Note: the PDK is modified. The flow below ran on ASAP7 with modified .lib files, in which the cells' delays, pin capacitances and power were randomly rescaled. The results are therefore not those of the original ASAP7. The other PDK files (.lef, .gds, wire RC) are unchanged.

--- src/rtl/axi_mem_sram_sched_if.sv ---
// Bundle of the request, response and SRAM signals around the scheduler.
// The slave modport is the scheduler itself; the master modport is its
// environment (the command/response agent together with the SRAM array).
interface axi_mem_sram_sched_if #(
    parameter int ADDR_WIDTH = 16,
    parameter int DATA_WIDTH = 32
);
    logic                  req_valid;
    logic                  req_ready;
    logic                  req_we;
    logic [ADDR_WIDTH-1:0] req_addr;
    logic [DATA_WIDTH-1:0] req_wdata;
    logic                  rsp_valid;
    logic                  rsp_ready;
    logic [DATA_WIDTH-1:0] rsp_rdata;
    logic                  sram_cs;
    logic                  sram_we;
    logic [ADDR_WIDTH-1:0] sram_addr;
    logic [DATA_WIDTH-1:0] sram_wdata;
    logic [DATA_WIDTH-1:0] sram_rdata;
    logic                  idle;

    modport slave (
        input  req_valid, req_we, req_addr, req_wdata, rsp_ready, sram_rdata,
        output req_ready, rsp_valid, rsp_rdata, sram_cs, sram_we, sram_addr,
               sram_wdata, idle
    );

    modport master (
        output req_valid, req_we, req_addr, req_wdata, rsp_ready, sram_rdata,
        input  req_ready, rsp_valid, rsp_rdata, sram_cs, sram_we, sram_addr,
               sram_wdata, idle
    );
endinterface

--- src/rtl/axi_mem_sram_sched.sv ---
// In-order command scheduler in front of a single-port SRAM with a fixed
// one-cycle read latency. Commands are issued to the SRAM in the cycle they
// are accepted; read data is captured into a small response FIFO. Acceptance
// is credit-gated so every in-flight read already owns a FIFO slot, which
// means response backpressure can never drop data.
module axi_mem_sram_sched #(
    parameter int ADDR_WIDTH = 16,
    parameter int DATA_WIDTH = 32,
    parameter int RSP_DEPTH  = 2
) (
    input  logic                   clk,
    input  logic                   rst,
    axi_mem_sram_sched_if.slave    bus
);
    localparam int CNT_W = $clog2(RSP_DEPTH + 1);
    localparam int OCC_W = CNT_W + 1;
    localparam int PTR_W = (RSP_DEPTH > 1) ? $clog2(RSP_DEPTH) : 1;

    logic [DATA_WIDTH-1:0] fifo_mem [RSP_DEPTH];
    logic [PTR_W-1:0]      wr_ptr;
    logic [PTR_W-1:0]      rd_ptr;
    logic [CNT_W-1:0]      fifo_count;
    logic                  rd_pend;

    logic                  pop;
    logic                  push;
    logic                  accept;
    logic [OCC_W-1:0]      occ;

    // Pointer advance with wrap at RSP_DEPTH (depth need not be a power of 2).
    function automatic logic [PTR_W-1:0] ptr_next(input logic [PTR_W-1:0] p);
        return (p == PTR_W'(RSP_DEPTH - 1)) ? '0 : p + PTR_W'(1);
    endfunction

    // Occupancy counts both stored responses and the read whose data is
    // arriving this cycle; a pop this cycle frees a slot immediately, which
    // is what lets back-to-back reads stream with a two-entry FIFO.
    assign pop    = bus.rsp_valid & bus.rsp_ready;
    assign push   = rd_pend;
    assign occ    = {1'b0, fifo_count} + OCC_W'(rd_pend);
    assign accept = bus.req_valid & bus.req_ready;

    assign bus.req_ready  = !rst && ((occ - OCC_W'(pop)) < OCC_W'(RSP_DEPTH));

    // Issue goes straight to the SRAM; address and data are passed through
    // unconditionally and only the chip select is qualified.
    assign bus.sram_cs    = accept;
    assign bus.sram_we    = bus.req_we;
    assign bus.sram_addr  = bus.req_addr;
    assign bus.sram_wdata = bus.req_wdata;

    // No bypass path: responses are only presented from the FIFO head.
    assign bus.rsp_valid  = (fifo_count != '0);
    assign bus.rsp_rdata  = fifo_mem[rd_ptr];
    assign bus.idle       = !rd_pend && (fifo_count == '0);

    // Control state: read-in-flight flag, FIFO pointers and entry count.
    // Reset clears them, so SRAM data landing in the reset cycle is discarded.
    always_ff @(posedge clk) begin
        if (rst) begin
            rd_pend    <= 1'b0;
            wr_ptr     <= '0;
            rd_ptr     <= '0;
            fifo_count <= '0;
        end else begin
            rd_pend <= accept & !bus.req_we;
            if (push) begin
                wr_ptr <= ptr_next(wr_ptr);
            end
            if (pop) begin
                rd_ptr <= ptr_next(rd_ptr);
            end
            case ({push, pop})
                2'b10:   fifo_count <= fifo_count + CNT_W'(1);
                2'b01:   fifo_count <= fifo_count - CNT_W'(1);
                default: fifo_count <= fifo_count;
            endcase
        end
    end

    // Response storage: capture SRAM read data one cycle after the read issue.
    always_ff @(posedge clk) begin
        if (push) begin
            fifo_mem[wr_ptr] <= bus.sram_rdata;
        end
    end

    // Credit gating guarantees a free slot (or a simultaneous pop) for every push.
    a_no_overflow : assert property (@(posedge clk) disable iff (rst)
        push |-> ((fifo_count < CNT_W'(RSP_DEPTH)) || pop));

endmodule
--- src/flat_wrapper.sv ---
// flat-port wrapper written by rule: the top's interface ports become plain ports
module axi_mem_sram_sched_flat 
#(
    parameter int ADDR_WIDTH = 16,
    parameter int DATA_WIDTH = 32,
    parameter int RSP_DEPTH  = 2
)
  (clk, rst, bus_req_valid, bus_req_we, bus_req_addr, bus_req_wdata, bus_rsp_ready, bus_sram_rdata, bus_req_ready, bus_rsp_valid, bus_rsp_rdata, bus_sram_cs, bus_sram_we, bus_sram_addr, bus_sram_wdata, bus_idle);
  axi_mem_sram_sched_if #(.ADDR_WIDTH(ADDR_WIDTH), .DATA_WIDTH(DATA_WIDTH)) bus_i ();
  input  logic clk;
  input  logic rst;
  input wire logic [$bits(bus_i.req_valid)-1:0] bus_req_valid;
  input wire logic [$bits(bus_i.req_we)-1:0] bus_req_we;
  input wire logic [$bits(bus_i.req_addr)-1:0] bus_req_addr;
  input wire logic [$bits(bus_i.req_wdata)-1:0] bus_req_wdata;
  input wire logic [$bits(bus_i.rsp_ready)-1:0] bus_rsp_ready;
  input wire logic [$bits(bus_i.sram_rdata)-1:0] bus_sram_rdata;
  output wire logic [$bits(bus_i.req_ready)-1:0] bus_req_ready;
  output wire logic [$bits(bus_i.rsp_valid)-1:0] bus_rsp_valid;
  output wire logic [$bits(bus_i.rsp_rdata)-1:0] bus_rsp_rdata;
  output wire logic [$bits(bus_i.sram_cs)-1:0] bus_sram_cs;
  output wire logic [$bits(bus_i.sram_we)-1:0] bus_sram_we;
  output wire logic [$bits(bus_i.sram_addr)-1:0] bus_sram_addr;
  output wire logic [$bits(bus_i.sram_wdata)-1:0] bus_sram_wdata;
  output wire logic [$bits(bus_i.idle)-1:0] bus_idle;
  assign bus_i.req_valid = bus_req_valid;
  assign bus_i.req_we = bus_req_we;
  assign bus_i.req_addr = bus_req_addr;
  assign bus_i.req_wdata = bus_req_wdata;
  assign bus_i.rsp_ready = bus_rsp_ready;
  assign bus_i.sram_rdata = bus_sram_rdata;
  assign bus_req_ready = bus_i.req_ready;
  assign bus_rsp_valid = bus_i.rsp_valid;
  assign bus_rsp_rdata = bus_i.rsp_rdata;
  assign bus_sram_cs = bus_i.sram_cs;
  assign bus_sram_we = bus_i.sram_we;
  assign bus_sram_addr = bus_i.sram_addr;
  assign bus_sram_wdata = bus_i.sram_wdata;
  assign bus_idle = bus_i.idle;
  axi_mem_sram_sched #(.ADDR_WIDTH(ADDR_WIDTH), .DATA_WIDTH(DATA_WIDTH), .RSP_DEPTH(RSP_DEPTH)) u_core (.clk(clk), .rst(rst), .bus(bus_i));
endmodule
--- config.mk ---
export PLATFORM = asap7
export DESIGN_NAME = axi_mem_sram_sched_flat
export DESIGN_NICKNAME = d
export VERILOG_FILES = /design/src/rtl/axi_mem_sram_sched_if.sv /design/src/rtl/axi_mem_sram_sched.sv /design/src/flat_wrapper.sv
export SDC_FILE = /design/constraint.sdc
export NUM_CORES = 1
export LEC_CHECK = 0
export BC_NLDM_LIB_FILES = /design/modified/asap7sc7p5t_AO_RVT_FF_nldm_211120.lib /design/modified/asap7sc7p5t_INVBUF_RVT_FF_nldm_220122.lib /design/modified/asap7sc7p5t_OA_RVT_FF_nldm_211120.lib /design/modified/asap7sc7p5t_SIMPLE_RVT_FF_nldm_211120.lib /design/modified/asap7sc7p5t_SEQ_RVT_FF_nldm_220123.lib
export BUFFER_PORTS_ARGS = -buffer_cell BUFx4_ASAP7_75t_R
export CAP_MARGIN = 20
export CORE_MARGIN = 3
export CORE_UTILIZATION = 53
export CORNER = BC
export DETAILED_ROUTE_END_ITERATION = 7
export PLACE_DENSITY = 0.87
export SLEW_MARGIN = 20
export SYNTH_ARGS = -nofsm -noshare
export SYNTH_HDL_FRONTEND = slang
export SYNTH_SLANG_ARGS = --single-unit
--- constraint.sdc ---
# times in ps, capacitances in fF
create_clock -name clk -period 150 [get_ports clk]
set_input_delay 15 -clock clk [delete_from_list [all_inputs] [get_ports clk]]
set_output_delay 15 -clock clk [all_outputs]
set_load 3 [all_outputs]
--- asap7_excerpts/config.mk ---
# Excerpt of asap7/config.mk
# The design's config.mk overrides what is set with ?=.
export DONT_USE_CELLS          = *x1p*_ASAP7* *xp*_ASAP7*
export DONT_USE_CELLS          += SDF* ICG*
export MIN_ROUTING_LAYER       ?= M2
export MIN_CLK_ROUTING_LAYER   ?= M4
export MAX_ROUTING_LAYER       ?= M7
--- asap7_excerpts/tech.lef ---
# Excerpt of asap7/lef/asap7_tech_1x_201209.lef
LAYER M2
  TYPE ROUTING ;
  DIRECTION HORIZONTAL ;
  WIDTH 0.018 ;
  PITCH 0.045 0.036 ;
END M2
LAYER M3
  TYPE ROUTING ;
  DIRECTION VERTICAL ;
  PITCH 0.036 ;
  WIDTH 0.018 ;
END M3
LAYER M4
  TYPE ROUTING ;
  DIRECTION HORIZONTAL ;
  PITCH 0.048 ;
  WIDTH 0.024 ;
END M4
LAYER M5
  TYPE ROUTING ;
  DIRECTION VERTICAL ;
  PITCH 0.048 ;
  WIDTH 0.024 ;
END M5
LAYER M6
  TYPE ROUTING ;
  DIRECTION HORIZONTAL ;
  PITCH 0.064 ;
  WIDTH 0.032 ;
END M6
LAYER M7
  TYPE ROUTING ;
  DIRECTION VERTICAL ;
  PITCH 0.064 ;
  WIDTH 0.032 ;
  TYPE ROUTING ;
  DIRECTION VERTICAL ;
END M7
# Excerpt of asap7/lef/asap7sc7p5t_28_R_1x_220121a.lef
SITE asap7sc7p5t
  CLASS CORE ;
  SIZE 0.054 BY 0.270 ;
END asap7sc7p5t
--- asap7_excerpts/setRC.tcl ---
# Excerpt of asap7/setRC.tcl
# Resistance in kohm and capacitance in fF, per um of wire. Final timing uses extracted values instead.
set_layer_rc -layer M2 -resistance 4.62311E-02 -capacitance 1.84542E-01
set_layer_rc -layer M3 -resistance 3.63251E-02 -capacitance 1.53955E-01
set_layer_rc -layer M4 -resistance 2.03083E-02 -capacitance 1.89434E-01
set_layer_rc -layer M5 -resistance 1.93005E-02 -capacitance 1.71593E-01
set_layer_rc -layer M6 -resistance 1.18619E-02 -capacitance 1.76146E-01
set_layer_rc -layer M7 -resistance 1.25311E-02 -capacitance 1.47030E-01
set_wire_rc -signal -resistance 3.23151E-02 -capacitance 1.73323E-01
set_wire_rc -clock -resistance 5.13971E-02 -capacitance 1.44549E-01
--- asap7_excerpts/modified/cells.lib ---
/* Modified .lib (not the original ASAP7 values) */
/* Excerpt of the modified library that the flow read. It holds, for a selection of cell families,
   the type with the most instances after synthesis (run 1). Some cells of the worst setup path
   after layout (run 1) are included. Some of that path's arcs have their delay table, with only the
   index points near the path's slews and loads. Of an arc's conditions, only those that set its
   delay on the path are kept. The other tables are samples, cut to their first index points. All
   files have the units and conditions of the first. Everything else is left out. */
/* /design/modified/asap7sc7p5t_AO_RVT_FF_nldm_211120.lib (modified) */
library (asap7sc7p5t_AO_RVT_FF_nldm_211120) {
  delay_model : table_lookup;
  capacitive_load_unit (1,ff);
  leakage_power_unit : "1pW";
  time_unit : "1ps";
  voltage_unit : "1V";
  nom_voltage : 0.77;
  lu_table_template (delay_template_7x7_x1) {
    variable_1 : input_net_transition;
    variable_2 : total_output_net_capacitance;
  }
  power_lut_template (power_template_7x7_x1) {
    variable_1 : input_transition_time;
    variable_2 : total_output_net_capacitance;
  }
  cell (AO21x1_ASAP7_75t_R) {
    area : 0.08748;
    leakage_power () {
      value : 110.72;
    }
    pin (Y) {
      direction : output;
      function : "(A1 * A2) + (B)";
      max_capacitance : 46.08;
      internal_power () {
        related_pin : "B";
        when : "(!A1 * !A2)";
        rise_power (power_template_7x7_x1) {
          index_1 ("5, 10, 20");
          index_2 ("0.72, 1.44, 2.88");
          values ( \
            "0.0896854, 0.0939046, 0.0975636", \
            "0.085379, 0.0888509, 0.0926381", \
            "0.0828576, 0.0860047, 0.0900043" \
          );
        }
      }
    }
    pin (A1) {
      direction : input;
      capacitance : 0.818411;
    }
    pin (A2) {
      direction : input;
      capacitance : 0.837108;
    }
    pin (B) {
      direction : input;
      capacitance : 0.837491;
    }
  }
  cell (AO22x2_ASAP7_75t_R) {
    area : 0.1458;
    pin (Y) {
      direction : output;
      function : "(A1 * A2) + (B1 * B2)";
      max_capacitance : 92.16;
      timing () {
        related_pin : "B1";
        timing_sense : positive_unate;
        timing_type : combinational;
        when : "(!A1 * A2 * B2)";
        cell_rise (delay_template_7x7_x1) {
          index_1 ("5, 10");
          index_2 ("1.44, 2.88, 5.76, 11.52");
          values ( \
            "9.31946, 10.8827, 13.5291, 18.2676", \
            "9.86515, 11.425, 14.0709, 18.8137" \
          );
        }
      }
    }
    pin (A1) {
      direction : input;
      capacitance : 0.755969;
    }
    pin (A2) {
      direction : input;
      capacitance : 0.821625;
    }
    pin (B1) {
      direction : input;
      capacitance : 0.804383;
    }
    pin (B2) {
      direction : input;
      capacitance : 0.856371;
    }
  }
}
/* /design/modified/asap7sc7p5t_INVBUF_RVT_FF_nldm_220122.lib (modified) */
library (asap7sc7p5t_INVBUF_RVT_FF_nldm_211120) {
  lu_table_template (delay_template_7x7_x1) {
    variable_1 : input_net_transition;
    variable_2 : total_output_net_capacitance;
  }
  power_lut_template (power_template_7x7_x1) {
    variable_1 : input_transition_time;
    variable_2 : total_output_net_capacitance;
  }
  cell (BUFx2_ASAP7_75t_R) {
    area : 0.0729;
    leakage_power () {
      value : 112.202;
    }
    pin (Y) {
      direction : output;
      function : "A";
      max_capacitance : 92.16;
      internal_power () {
        related_pin : "A";
        rise_power (power_template_7x7_x1) {
          index_1 ("5, 10");
          index_2 ("1.44, 2.88, 5.76");
          values ( \
            "0.283887, 0.296842, 0.310593", \
            "0.275389, 0.28667, 0.29976" \
          );
        }
      }
    }
    pin (A) {
      direction : input;
      capacitance : 0.611665;
    }
  }
  cell (BUFx4_ASAP7_75t_R) {
    area : 0.10206;
    pin (Y) {
      direction : output;
      function : "A";
      max_capacitance : 184.32;
      timing () {
        related_pin : "A";
        timing_sense : positive_unate;
        timing_type : combinational;
        cell_rise (delay_template_7x7_x1) {
          index_1 ("5, 10");
          index_2 ("2.88, 5.76, 11.52");
          values ( \
            "10.2268, 11.7472, 14.3111", \
            "11.111, 12.6677, 15.2548" \
          );
        }
      }
    }
    pin (A) {
      direction : input;
      capacitance : 0.616884;
    }
  }
  cell (INVx1_ASAP7_75t_R) {
    area : 0.04374;
    leakage_power () {
      value : 63.9278;
    }
    pin (Y) {
      direction : output;
      function : "!A";
      max_capacitance : 46.08;
      timing () {
        related_pin : "A";
        timing_sense : negative_unate;
        timing_type : combinational;
        cell_rise (delay_template_7x7_x1) {
          index_1 ("5, 10, 20");
          index_2 ("0.72, 1.44");
          values ( \
            "4.58177, 6.32393", \
            "5.88563, 7.80744", \
            "7.73084, 10.2836" \
          );
        }
      }
    }
    pin (A) {
      direction : input;
      capacitance : 0.683716;
    }
  }
}
/* /design/modified/asap7sc7p5t_OA_RVT_FF_nldm_211120.lib (modified) */
library (asap7sc7p5t_OA_RVT_FF_nldm_211120) {
  lu_table_template (delay_template_7x7_x1) {
    variable_1 : input_net_transition;
    variable_2 : total_output_net_capacitance;
  }
  cell (OA21x2_ASAP7_75t_R) {
    area : 0.10206;
    leakage_power () {
      value : 230.866;
    }
    pin (Y) {
      direction : output;
      function : "(A1 * B) + (A2 * B)";
      max_capacitance : 92.16;
      timing () {
        related_pin : "A1";
        timing_sense : positive_unate;
        timing_type : combinational;
        cell_rise (delay_template_7x7_x1) {
          index_1 ("5, 10");
          index_2 ("1.44, 2.88");
          values ( \
            "9.94146, 11.55", \
            "10.8704, 12.4793" \
          );
        }
      }
    }
    pin (A1) {
      direction : input;
      capacitance : 0.618357;
    }
    pin (A2) {
      direction : input;
      capacitance : 0.64849;
    }
    pin (B) {
      direction : input;
      capacitance : 0.636321;
    }
  }
}
/* /design/modified/asap7sc7p5t_SIMPLE_RVT_FF_nldm_211120.lib (modified) */
library (asap7sc7p5t_SIMPLE_RVT_FF_nldm_250407) {
  lu_table_template (delay_template_7x7) {
    variable_1 : input_net_transition;
    variable_2 : total_output_net_capacitance;
  }
  cell (AND3x1_ASAP7_75t_R) {
    area : 0.08748;
    cell_leakage_power : 101.237;
    leakage_power () {
      value : 101.237;
    }
    pin (Y) {
      direction : output;
      function : "(A * B * C)";
      max_capacitance : 46.08;
      timing () {
        related_pin : "C";
        timing_sense : positive_unate;
        timing_type : combinational;
        cell_rise (delay_template_7x7) {
          index_1 ("10, 20");
          index_2 ("0.72, 1.44");
          values ( \
            "15.3114, 17.5477", \
            "16.3422, 18.586" \
          );
        }
      }
    }
    pin (A) {
      direction : input;
      capacitance : 0.881985;
    }
    pin (B) {
      direction : input;
      capacitance : 0.826803;
    }
    pin (C) {
      direction : input;
      capacitance : 0.871313;
    }
  }
  cell (NAND2x1_ASAP7_75t_R) {
    area : 0.08748;
    cell_leakage_power : 102.962;
    leakage_power () {
      value : 102.962;
    }
    pin (Y) {
      direction : output;
      function : "(!A) + (!B)";
      max_capacitance : 46.08;
      timing () {
        related_pin : "A";
        timing_sense : negative_unate;
        timing_type : combinational;
        cell_rise (delay_template_7x7) {
          index_1 ("5, 10");
          index_2 ("0.72, 1.44");
          values ( \
            "5.73866, 7.22033", \
            "6.95155, 8.44207" \
          );
        }
      }
    }
    pin (A) {
      direction : input;
      capacitance : 1.20846;
    }
    pin (B) {
      direction : input;
      capacitance : 1.21022;
    }
  }
  cell (NOR2x1_ASAP7_75t_R) {
    area : 0.08748;
    cell_leakage_power : 57.7999;
    leakage_power () {
      value : 57.7999;
    }
    pin (Y) {
      direction : output;
      function : "(!A * !B)";
      max_capacitance : 46.08;
      timing () {
        related_pin : "A";
        timing_sense : negative_unate;
        timing_type : combinational;
        cell_rise (delay_template_7x7) {
          index_1 ("5, 10");
          index_2 ("0.72, 1.44");
          values ( \
            "4.59917, 5.87965", \
            "5.42528, 6.74663" \
          );
        }
      }
    }
    pin (A) {
      direction : input;
      capacitance : 1.05676;
    }
    pin (B) {
      direction : input;
      capacitance : 1.07106;
    }
  }
  cell (OR2x6_ASAP7_75t_R) {
    area : 0.17496;
    cell_leakage_power : 322.501;
    leakage_power () {
      value : 322.501;
    }
    pin (Y) {
      direction : output;
      function : "(A) + (B)";
      max_capacitance : 184.32;
      timing () {
        related_pin : "A";
        timing_sense : positive_unate;
        timing_type : combinational;
        cell_rise (delay_template_7x7) {
          index_1 ("20, 40");
          index_2 ("2.88, 5.76");
          values ( \
            "17.5611, 19.2601", \
            "21.6198, 23.3902" \
          );
        }
      }
    }
    pin (A) {
      direction : input;
      capacitance : 1.36894;
    }
    pin (B) {
      direction : input;
      capacitance : 1.3631;
    }
  }
  cell (XOR2x2_ASAP7_75t_R) {
    area : 0.16038;
    cell_leakage_power : 219.231;
    leakage_power () {
      value : 219.231;
    }
    pin (Y) {
      direction : output;
      function : "(A * !B) + (!A * B)";
      max_capacitance : 92.16;
      timing () {
        related_pin : "A";
        timing_sense : non_unate;
        timing_type : combinational;
        cell_rise (delay_template_7x7) {
          index_1 ("5, 10, 20");
          index_2 ("1.44, 2.88, 5.76");
          values ( \
            "18.0726, 20.0952, 23.5384", \
            "19.2206, 21.2465, 24.6889", \
            "21.2171, 23.2447, 26.6893" \
          );
        }
      }
    }
    pin (A) {
      direction : input;
      capacitance : 1.35432;
    }
    pin (B) {
      direction : input;
      capacitance : 1.47117;
    }
  }
}
/* /design/modified/asap7sc7p5t_SEQ_RVT_FF_nldm_220123.lib (modified) */
library (asap7sc7p5t_SEQ_RVT_FF_nldm_220123) {
  lu_table_template (delay_template_7x7) {
    variable_1 : input_net_transition;
    variable_2 : total_output_net_capacitance;
  }
  power_lut_template (passive_power_template_7x1) {
    variable_1 : input_transition_time;
  }
  cell (DFFHQNx1_ASAP7_75t_R) {
    area : 0.2916;
    leakage_power () {
      value : 200.428;
    }
    pin (QN) {
      direction : output;
      function : "IQN";
      max_capacitance : 46.08;
      timing () {
        related_pin : "CLK";
        timing_sense : non_unate;
        timing_type : rising_edge;
        cell_rise (delay_template_7x7) {
          index_1 ("10, 20, 40");
          index_2 ("5.76, 11.52");
          values ( \
            "34.586, 44.9675", \
            "36.2627, 46.6348", \
            "38.6735, 49.0454" \
          );
        }
      }
    }
    pin (CLK) {
      direction : input;
      capacitance : 0.563771;
      internal_power () {
        when : "(!D * !QN)";
        fall_power (passive_power_template_7x1) {
          index_1 ("5, 10");
          values ( \
            "0.919722, 0.912298" \
          );
        }
      }
    }
    pin (D) {
      direction : input;
      capacitance : 0.671058;
    }
    ff (IQN,IQNN) {
      clocked_on : "CLK";
      next_state : "!D";
    }
  }
}
The following results are with the modified .lib, not the original.
Cells and area after synthesis (run 1), for the excerpt's cell types.
Cells by type: DFFHQNx1 (number 70, area of all instances 20.412 sq um); BUFx2 (number 69, area of all instances 5.030 sq um); AO21x1 (number 66, area of all instances 5.774 sq um); INVx1 (number 66, area of all instances 2.887 sq um); NAND2x1 (number 36, area of all instances 3.149 sq um); OA21x2 (number 35, area of all instances 3.572 sq um); AND3x1 (number 34, area of all instances 2.974 sq um); NOR2x1 (number 34, area of all instances 2.974 sq um); OR2x6 (number 1, area of all instances 0.175 sq um); XOR2x2 (number 1, area of all instances 0.160 sq um); AO22x2 (number 1, area of all instances 0.146 sq um); types not in the excerpt (10) (number 17, area of all instances 1.852 sq um); all cells (number 430, area of all instances 49.105 sq um).

Worst setup path after layout (run 1), arc by arc. Extracted parasitics: loads include the wires, and delays are computed at the effective capacitance, not at the whole load.

Path kind: register -> output. Launch clock arrival: 25.0 ps.

Arc by arc: DFFHQNx1 (arc CLK to QN, edge in and out rise to rise, input wire delay 0.0 ps, input transition 13.8 ps, load 6.86 fF, arc delay 37.0 ps); OR2x6 (arc A to Y, edge in and out rise to rise, input wire delay 0.2 ps, input transition 32.3 ps, load 2.91 fF, arc delay 20.0 ps); AO22x2 (arc B1 to Y, edge in and out rise to rise, input wire delay 0.2 ps, input transition 7.4 ps, load 4.06 fF, arc delay 12.1 ps); AND3x1 (arc C to Y, edge in and out rise to rise, input wire delay 0.4 ps, input transition 10.5 ps, load 0.80 fF, arc delay 15.6 ps); BUFx4 (arc A to Y, edge in and out rise to rise, input wire delay 0.1 ps, input transition 8.7 ps, load 4.01 fF, arc delay 11.2 ps).

Data arrival time: 122.5 ps. Data required time: 135.0 ps. Path slack: 12.5 ps.

The following results are with the modified .lib, not the original.
==> out/qor.yml, run 1 <==
status: "completed"
m4_usage: 0.0366
first_pass_iters: 4
post-place-ws_ps: 40.2
power_w: 0.00241
fin_ws_ps: 12.5
min_period_ps: 137
end_kind: "primary output"
multi_input_area_um2: 19.9
yosysSeqAreaShare: 0.416
ys_types: 21
fin_skew_ps: 1.82
p_leak_nw: 48.9
avgSynthCellArea_um2: 0.114
grt_util_m3: 0.0853
synth_seq_cells: 70
crit_path_start_kind: "flop"
syn_area_um2: 49.1
viasPerCell: 6.06
wl_m2_um: 325
cts_tree: "built"
comb_power_share: 0.292
swShare: 0.272
start_util: 0.560
fillerInstances: 483
p_clk_frac: 0.179
place_congestion: 0.514
slew_viol_final: 0
grt_setup_unrepaired: "no"
syn_inst: 430
synth_area_leader_cell: "DFFHQNx1"
grt_pass1_vias: 3172
grt_busiest_layer: "M2"
die_w_um: 15.6
synth_top_area_share: 0.416
vias: 3351
path_clk_slew_ps: 16
synth_fp_nets: 515
final_hold_viol_count: 0
grt_use_total: 0.0480
finalSetupViolCount: 0
cts.repair.resized: 0
dp_hpwl_um: 719
wl_per_cell_um: 1.78
crit_required_ps: 135
port_buffers: 73
syn2layout_area_growth_pct: 16.6
grt_overflow: 0
seqPwrFrac: 0.529
arrival_ps: 123
diodes: 0
synth-main-ff-cell: "DFFHQNx1"
clockBufferDepth: 2
tns_ps: 0
ys_async_sr_fraction: 0
worst_slew_pin_slew_ps: 77.8
coreArea_um2: 87.7
die_area_um2: 244
netlist_top_cells_count: "DFFHQNx1 (70), BUFx2 (69), AO21x1 (66), INVx1 (66), NAND2x1 (36)"
hp-class: "input pin to flop"
io_pins: 170
hold_buffers: 32
routed_wl_um: 984
grt_start_max_net_pins: 45
slew_headroom: 0.757
wl_m3_um: 418
clock_latency_ps: 25
regArea_um2: 20.4
period_share: 0.917
worstSetupPathType: "flop to primary output"
htree_num_levels: 3
yosysMostFrequentCell: "DFFHQNx1"
grt_pass1_wl_mm: 1.51
clock-root-buffer: "BUFx2"
nets: 566
drive_gt1_frac: 0.365
use_m2: 0.0874
cts_setup_buffers: 0
cap_violations: 0
powerDensity_nw_per_um2: 42100
cp_max_fo: 6
fmax_mhz: 7270
synth_area_leaders: "DFFHQNx1 (42%), AO21x1 (12%), BUFx2 (10%)"
placementRows: 34
cts_buffers: 9
cts_sinks: 70
ys_warn_count: 1
drc: 0
die_h_um: 15.6
power.internal_w: 0.00175
drtAntennaViolNets: 0
ir_worst_vdd_uv: 11700
p_sw_w: 0.000655
drt_iter0_markers: 75
wl_m4_um: 149
path summary, 6_finish.rpt:
path                                                   startpoint                          endpoint  slack [ps]  cells past startpoint
worst max-delay path            u_core.fifo_count[0]$_SDFFE_PP0P_                       bus_sram_cs          13                      4
worst min-delay path                           bus_sram_rdata[18]  u_core.fifo_mem[1][18]$_DFFE_PP_           5                      3
worst max register to register         u_core.wr_ptr$_SDFFE_PP0P_  u_core.fifo_mem[1][19]$_DFFE_PP_          44                      5
worst min register to register   u_core.fifo_mem[1][17]$_DFFE_PP_  u_core.fifo_mem[1][17]$_DFFE_PP_          31                      2
placed cells by master, fill, tap and decap left out:
master    netlist  final
INVx5           0      1
OA211x2         1      1
AND4x2          1      1
XOR2x2          1      1
INVx1          66     66
BUFx2          69     43
OAI21x1         1      1
INVx3           1      3
OR2x6           1      1
OR4x2           1      1
DFFHQNx1       70     70
BUFx3           4      9
AND2x2          3      3
NOR2x2          1      1
BUFx4           0     73
AO22x2          1      1
BUFx4f          0      2
AND3x1         34     34
BUFx6f          3      1
AO21x1         66     66
AOI21x1         1      1
NOR2x1         34     34
OA21x2         35     35
NAND2x1        36     36
state kept, by name (all words and copies together), names as in the netlist, named ones only:
name and flops:
u_core.rd_ptr 1, u_core.push 1, u_core.fifo_mem 64, u_core.fifo_count 2, u_core.wr_ptr 1
power groups by stage:
stage / logic [W] / registers [W] / clock network, W
floorplan: 0.000516 / 0.00129 / 0
global route: 0.000738 / 0.00128 / 0.000455
global placement: 0.000681 / 0.00130 / 0
detailed placement: 0.000686 / 0.00130 / 0
CTS: 0.000712 / 0.00128 / 0.000435
finish: 0.000704 / 0.00127 / 0.000431
through the flow:
step | hold WS [ps] | utilization | area [um2] | cells
detailed placement | 26.8 | 0.611 | 53.7 | 505
CTS | 0.611 | 0.652 | 57.2 | 552
global route | 2.75 | 0.653 | 57.3 | 553
global placement | 26.7 | 0.611 | 53.7 | 505
floorplan | 16.5 | - | 49.1 | 430
finish | 4.59 | 0.653 | 57.3 | 553
layer usage:
layer  up-vias  share of wire
M2        1637           0.33
M6           0         0.0010
M7           -              0
M3         198           0.42
M4         110           0.15
M1        1396              -
M5          10          0.089
cell families after synthesis:
logic type / Yosys count / synth area share
DFF: 70 / 0.416
AOI/OAI and AO/OA: 105 / 0.200
xor gates and xnor gates: 1 / 0.00327
and+or+nand+nor: 111 / 0.202
buffers and inverters: 143 / 0.179
worst max-delay path, stage by stage (launching register included):
cell and delay [ps]:
DFFHQNx1 37, OR2x6 20, AO22x2 12, AND3x1 16, BUFx4 11
layout make-up:
| type | count | share of cell area |
|---|---|---|
| Clock inverter | 3 | 0.00433 |
| Inverter | 67 | 0.0517 |
| Tap cell | 68 | 0.0346 |
| Sequential cell | 70 | 0.356 |
| Timing Repair Buffer | 116 | 0.188 |
| Clock buffer | 12 | 0.0168 |
| Multi-Input combinational cell | 217 | 0.348 |
Note: power is estimated with default switching activity, not from simulation.
==> run 2, diff against run 1 <==
- PLACE_DENSITY: 0.87 -> 0.95
The following results are with the modified .lib, not the original.
==> run 2 against run 1 <==
  * Cell area is 0.69% higher
  * Sequential cell count stayed put
  * Total power is 3.5% higher
==> out/qor.yml, run 2 (synthesis gave the netlist of run 1 again) <==
grt_start_max_net_pins: 35  # was 45
layout_commonest_cell: "BUFx4"  # unchanged
ir_worst_vdd_uv: 10500  # was 11700 uV
nets: 567  # was 566
cp_max_fo: 6  # unchanged
reg2reg_slack_ps: 42  # was 44 ps
arrival_ps: 123  # about the same
final_hold_viol_count: 0  # unchanged
layout.cells.most_common_list: "BUFx4 (73), DFFHQNx1 (70), INVx1 (66), AO21x1 (66), BUFx2 (43)"  # unchanged
hp-class: "input pin to flop"  # unchanged
wl_per_cell_um: 1.88  # was 1.78 um
clock_latency_ps: 26  # was 25 ps
largest_registers: "u_core.fifo_mem x64, u_core.fifo_count x2"  # unchanged
viasPerCell: 6.16  # was 6.06
status: "completed"  # unchanged
grt_pass1_vias: 3390  # was 3172
worstSetupPathType: "flop to primary output"  # unchanged
min_period_ps: 138  # was 137 ps
startpoint: "u_core.fifo_count[0]$_SDFFE_PP0P_"  # unchanged
regMostFlops: "u_core.fifo_mem"  # unchanged
crit_required_ps: 135  # about the same
cts_buffers: 9  # unchanged
syn2layout_area_growth_pct: 17.4  # was 16.6%
powerDensity_nw_per_um2: 43200  # was 42100 nW/um2
routed_wl_mm: 1.04  # was 984 um
die_h_um: 15.6  # unchanged
die_area_um2: 244  # unchanged
coreArea_um2: 87.7  # unchanged
slew_viol_final: 0  # unchanged
dp_cells: 506  # was 505
diodes: 0  # unchanged
period_share: 0.920  # was 0.917
worst_slew_pin_slew_ps: 61.5  # was 77.8 ps
drt_iter0_markers: 65  # was 75
tns_ps: 0  # unchanged
path_clk_slew_ps: 18  # was 16 ps
place_congestion: 0.504  # was 0.514
ff2ff_path_depth: 4  # was 5
grt_use_total: 0.0518  # was 0.0480
cts_tree: "built"  # unchanged
htree_num_levels: 3  # unchanged
drtAntennaViolNets: 0  # unchanged
grt_setup_unrepaired: "no"  # unchanged
grt_overflow: 0  # unchanged
die_w_um: 15.6  # unchanged
timing.rr.start: "u_core.push$_SDFF_PP0_"  # was u_core.wr_ptr$_SDFFE_PP0P_
first_pass_iters: 4  # unchanged
cap_violations: 0  # unchanged
dp_hpwl_um: 798  # was 719 um
clockBufferDepth: 2  # unchanged
end_kind: "primary output"  # unchanged
wl_m2_um: 317  # was 325 um
worstSetupEndpoint: "bus_req_ready"  # was bus_sram_cs
largest_reg_flops: 64  # unchanged
finalNonFillerCells: 554  # was 553
placementRows: 34  # unchanged
io_pins: 170  # unchanged
grt_pass1_wl_mm: 1.63  # was 1.51 mm
port_buffers: 73  # unchanged
finalSetupViolCount: 0  # unchanged
clock-root-buffer: "BUFx2"  # unchanged
drc: 0  # unchanged
crit_path_start_kind: "flop"  # unchanged
cts_sinks: 70  # unchanged
slew_headroom: 0.808  # was 0.757
p_leak_nw: 49.6  # was 48.9 nW
wl_m3_um: 467  # was 418 um
start_util: 0.560  # unchanged
r2r_end: "u_core.fifo_mem[0][4]$_DFFE_PP_"  # was u_core.fifo_mem[1][19]$_DFFE_PP_
drive_gt1_frac: 0.366  # was 0.365
fmax_mhz: 7250  # was 7270 MHz
fin_skew_ps: 2.26  # was 1.82 ps
wl_m4_um: 169  # was 149 um
vias: 3414  # was 3351
==> run 2: layout make-up <==
class / count / area [um2]
Clock buffer: 11 / 1.17
Sequential cell: 70 / 20.4
Fill cell: 432 / 30.1
Timing Repair Buffer: 117 / 10.9
Clock inverter: 4 / 0.292
Tap cell: 68 / 1.98
Inverter: 67 / 2.96
Multi-Input combinational cell: 217 / 19.9
==> run 2: how the worst min path moves through the flow <==
stage                             from                               end  cells after the start
finish              bus_sram_rdata[18]  u_core.fifo_mem[1][18]$_DFFE_PP_                      3
detailed placement   bus_sram_rdata[2]   u_core.fifo_mem[1][2]$_DFFE_PP_                      2
floorplan           bus_sram_rdata[10]  u_core.fifo_mem[1][10]$_DFFE_PP_                      1
global placement     bus_sram_rdata[4]   u_core.fifo_mem[1][4]$_DFFE_PP_                      2
global route        bus_sram_rdata[22]  u_core.fifo_mem[1][22]$_DFFE_PP_                      3
CTS                         bus_req_we            u_core.push$_SDFF_PP0_                      3
==> run 2: where the power goes <==
group | switching, W | internal [W] | total [W]
sequential | 0.000103 | 0.00117 | 0.00128
clock | 0.000269 | 0.000240 | 0.000509
combinational | 0.000292 | 0.000415 | 0.000707
==> run 2: worst max-delay path, stage by stage (launching register included) <==
cell	delay [ps]
DFFHQNx1	36
OR2x6	23
AO22x2	14
AND2x2	13
BUFx4	11
==> run 2: repair_timing <==
action,4_1_cts,5_1_grt
endpoints found under the hold margin,34,0
setup buffers,0,0
hold buffers,33,0
gates resized for setup,0,0
==> run 2: per-stage QoR <==
step                setup WS (ps)  power, W   util  instance area [um2]  hold WS (ps)
floorplan                    56.8   0.00181      -                 49.1          16.5
global placement             42.4   0.00198  0.613                 53.8          26.6
detailed placement           40.9   0.00200  0.613                 53.8          26.8
CTS                          11.2   0.00251  0.657                 57.7          3.29
global route                 7.83   0.00256  0.657                 57.7          2.10
finish                       12.0   0.00249  0.657                 57.7          3.83
==> run 2: layer usage <==
layer | vias to the layer above | part of all wire | global-route usage
M6 | 0 | 0.0038 | 0.00319
M1 | 1398 | - | -
M3 | 187 | 0.45 | 0.0981
M2 | 1684 | 0.30 | 0.0871
M5 | 22 | 0.081 | 0.0269
M4 | 123 | 0.16 | 0.0420
M7 | - | 0 | 0
==> run 3, diff against run 2 <==
- ABC_AREA: default -> 1
- CORE_UTILIZATION: 53 -> 44
- PLACE_DENSITY: 0.95 -> 0.87
- clock period: 150 -> 120 ps (I/O delays scaled with it)
The following results are with the modified .lib, not the original.
==> run 3 against run 2 <==
  * Via count grew 3.0%
  * Synthesized area is 1.7% higher
  * Critical path type unchanged
  * Largest power group unchanged
  * Routed wire length up 8.6%
  * Final cell count is 2.5% higher
  * Critical endpoint is now bus_rsp_rdata[6]
==> out/qor.yml, run 3 <==
die_h_um: 16.7  # was 15.6 um
dp_hpwl_um: 782  # was 798 um
cts_sinks: 70  # unchanged
yosysSeqAreaShare: 0.409  # was 0.416
largest_registers: "u_core.fifo_mem x64, u_core.fifo_count x2"  # unchanged
wl_per_cell_um: 2.00  # was 1.88 um
diodes: 0  # unchanged
slew_viol_final: 0  # unchanged
clock_latency_ps: 26  # about the same
cap_violations: 0  # unchanged
largest_reg_flops: 64  # unchanged
syn_inst: 407  # was 430
drc: 0  # unchanged
vias: 3518  # was 3414
routed_wl_mm: 1.13  # was 1.04 mm
path_clk_slew_ps: 17  # was 18 ps
synth_top_area_share: 0.409  # was 0.416
drive_gt1_frac: 0.474  # was 0.366
tns_ps: 0  # unchanged
syn_area_um2: 49.9  # was 49.1 um2
synth_area_leaders: "DFFHQNx1 (41%), NOR2x1 (12%), AO21x1 (9.6%)"  # was DFFHQNx1 (42%), AO21x1 (12%), BUFx2 (10%)
grt_pass1_wl_mm: 1.63  # about the same
worst_slew_pin_slew_ps: 66.2  # was 61.5 ps
arrival_ps: 107  # was 123 ps
synth_area_leader_cell: "DFFHQNx1"  # unchanged
grt_use_total: 0.0455  # was 0.0518
ys_warn_count: 1  # unchanged
ys_async_sr_fraction: 0  # unchanged
die_w_um: 16.7  # was 15.6 um
post-place-ws_ps: 18.7  # was 40.9 ps
netlist_top_cells_count: "DFFHQNx1 (70), NOR2x1 (70), BUFx2 (59), AO21x1 (55), AO21x2 (43)"  # was DFFHQNx1 (70), BUFx2 (69), AO21x1 (66), INVx1 (66), NAND2x1 (36)
avgSynthCellArea_um2: 0.123  # was 0.114 um2
fillerInstances: 505  # was 432
powerDensity_nw_per_um2: 52000  # was 43200 nW/um2
coreArea_um2: 109  # was 87.7 um2
viasPerCell: 6.19  # was 6.16
cp_max_fo: 7  # was 6
cp_cell_sequence: "BUFx3 -> BUFx4f -> NOR2x1 -> AO21x1 -> BUFx4"  # was OR2x6 -> AO22x2 -> AND2x2 -> BUFx4
drt_iter0_markers: 80  # was 65
slew_headroom: 0.793  # was 0.808
status: "completed"  # unchanged
fin_ws_ps: 1.24  # was 12.0 ps
io_pins: 170  # unchanged
cp_slowest_cell: "DFFHQNx1"  # unchanged
ys_types: 21  # unchanged
clock-root-buffer: "BUFx2"  # unchanged
fmax_mhz: 8420
grt_setup_unrepaired: "yes"  # was no
min_period_ps: 119
p_leak_nw: 52.9  # was 49.6 nW
grt_overflow: 0  # unchanged
placementRows: 38  # was 34
start_util: 0.460  # was 0.560
port_buffers: 73  # unchanged
syn2layout_area_growth_pct: 23.9  # was 17.4%
cts_tree: "built"  # unchanged
finalSetupViolCount: 0  # unchanged
drtAntennaViolNets: 0  # unchanged
final_hold_viol_count: 0  # unchanged
die_area_um2: 277  # was 244 um2
period_share: 0.990
place_congestion: 0.519  # was 0.504
critPathMaxStageDelay_ps: 30  # was 36 ps
grt_pass1_vias: 3234  # was 3390
grt_start_max_net_pins: 35  # unchanged
synth-main-ff-cell: "DFFHQNx1"  # unchanged
end_kind: "primary output"  # unchanged
htree_num_levels: 3  # unchanged
ir_worst_vdd_uv: 18500  # was 10500 uV
regMostFlops: "u_core.fifo_mem"  # unchanged
finish.utilization: 0.569  # was 0.657
hp-class: "input pin to flop"  # unchanged
synth_fp_nets: 492  # was 515
crit_path_start_kind: "flop"  # unchanged
synth_seq_cells: 70  # unchanged
crit_required_ps: 108  # was 135 ps
nets: 572  # was 567
cts_buffers: 9  # unchanged
fin_skew_ps: 2.12  # was 2.26 ps
worstSetupPathType: "flop to primary output"  # unchanged
layout.cells.most_common_list: "DFFHQNx1 (68), BUFx4 (60), BUFx2 (59)"  # was BUFx4 (73), DFFHQNx1 (70), INVx1 (66), AO21x1 (66), BUFx2 (43)
layout_commonest_cell: "DFFHQNx1"  # was BUFx4
clockBufferDepth: 2  # unchanged
first_pass_iters: 4  # unchanged
[run 3: critical path: cells and delay by family (launching register included)]
| family | cells | cell delay, ps |
|---|---|---|
| flops | 1 | 30 |
| compound gates | 1 | 9 |
| simple gates | 1 | 5 |
| buf+inv | 3 | 32 |
[run 3: worst paths after layout]
| path | startpoint | endpoint | slack, ps | cells after the start |
|---|---|---|---|---|
| worst min register to register | u_core.rd_ptr$_SDFFE_PP0P_ | flop | 28 | 1 |
| worst max register to register | u_core.push$_SDFF_PP0_ | u_core.fifo_mem[1][19]$_DFFE_PP_ | 8 | 5 |
| worst max-delay path | flop | bus_rsp_rdata[6] | 1 | 5 |
| worst min-delay path | bus_sram_rdata[27] | u_core.fifo_mem[1][27]$_DFFE_PP_ | 2 | 3 |
[run 3: timing repair]
action                                  CTS  global route
resized for setup                         1            40
pin swaps                                 2             4
setup buffers                             4             5
endpoints found under the setup margin    2            27
hold buffers                             36            12
cloned                                    0             3
endpoints found under the hold margin    35            12
[run 3: through the flow]
step / hold WS (ps) / power (W) / cells / area, um2
floorplan: 11.4 / 0.00224 / 407 / 49.9
global placement: 21.5 / 0.00246 / 492 / 54.0
detailed placement: 21.4 / 0.00247 / 492 / 54.0
CTS: 0.515 / 0.00315 / 548 / 58.6
global route: 0.0820 / 0.00330 / 568 / 61.8
finish: 2.38 / 0.00321 / 568 / 61.8
[run 3: power breakdown]
part	switching, W	internal (W)
clock network	0.000340	0.000333
registers	0.000115	0.00147
logic	0.000422	0.000536
total	0.000877	0.00234
[run 3: kinds of logic after synthesis]
logic type	synth area share
buffers and inverters	0.180
and+or+nand+nor	0.201
AOI/OAI and AO/OA	0.207
DFF	0.409
xor gates and xnor gates	0.00321
[run 3: cell type report]
cell class / count / area, um2 / area share
multi-input cells: 218 / 21.3 / 0.345
flip-flops and latches: 70 / 20.4 / 0.331
repair buffers: 146 / 14.3 / 0.231
well taps: 76 / 2.22 / 0.0358
inverters: 42 / 2.00 / 0.0323
clock buffers: 13 / 1.36 / 0.0219
clock inverters: 3 / 0.219 / 0.00354
[run 3: routing by layer]
metal	wire (um)	track usage	vias to the layer above
M1	-	-	1408
M3	497	0.0803	199
M5	82	0.0274	12
M2	388	0.0846	1794
M7	0	0	-
M4	165	0.0325	105
M6	1	0.00129	0
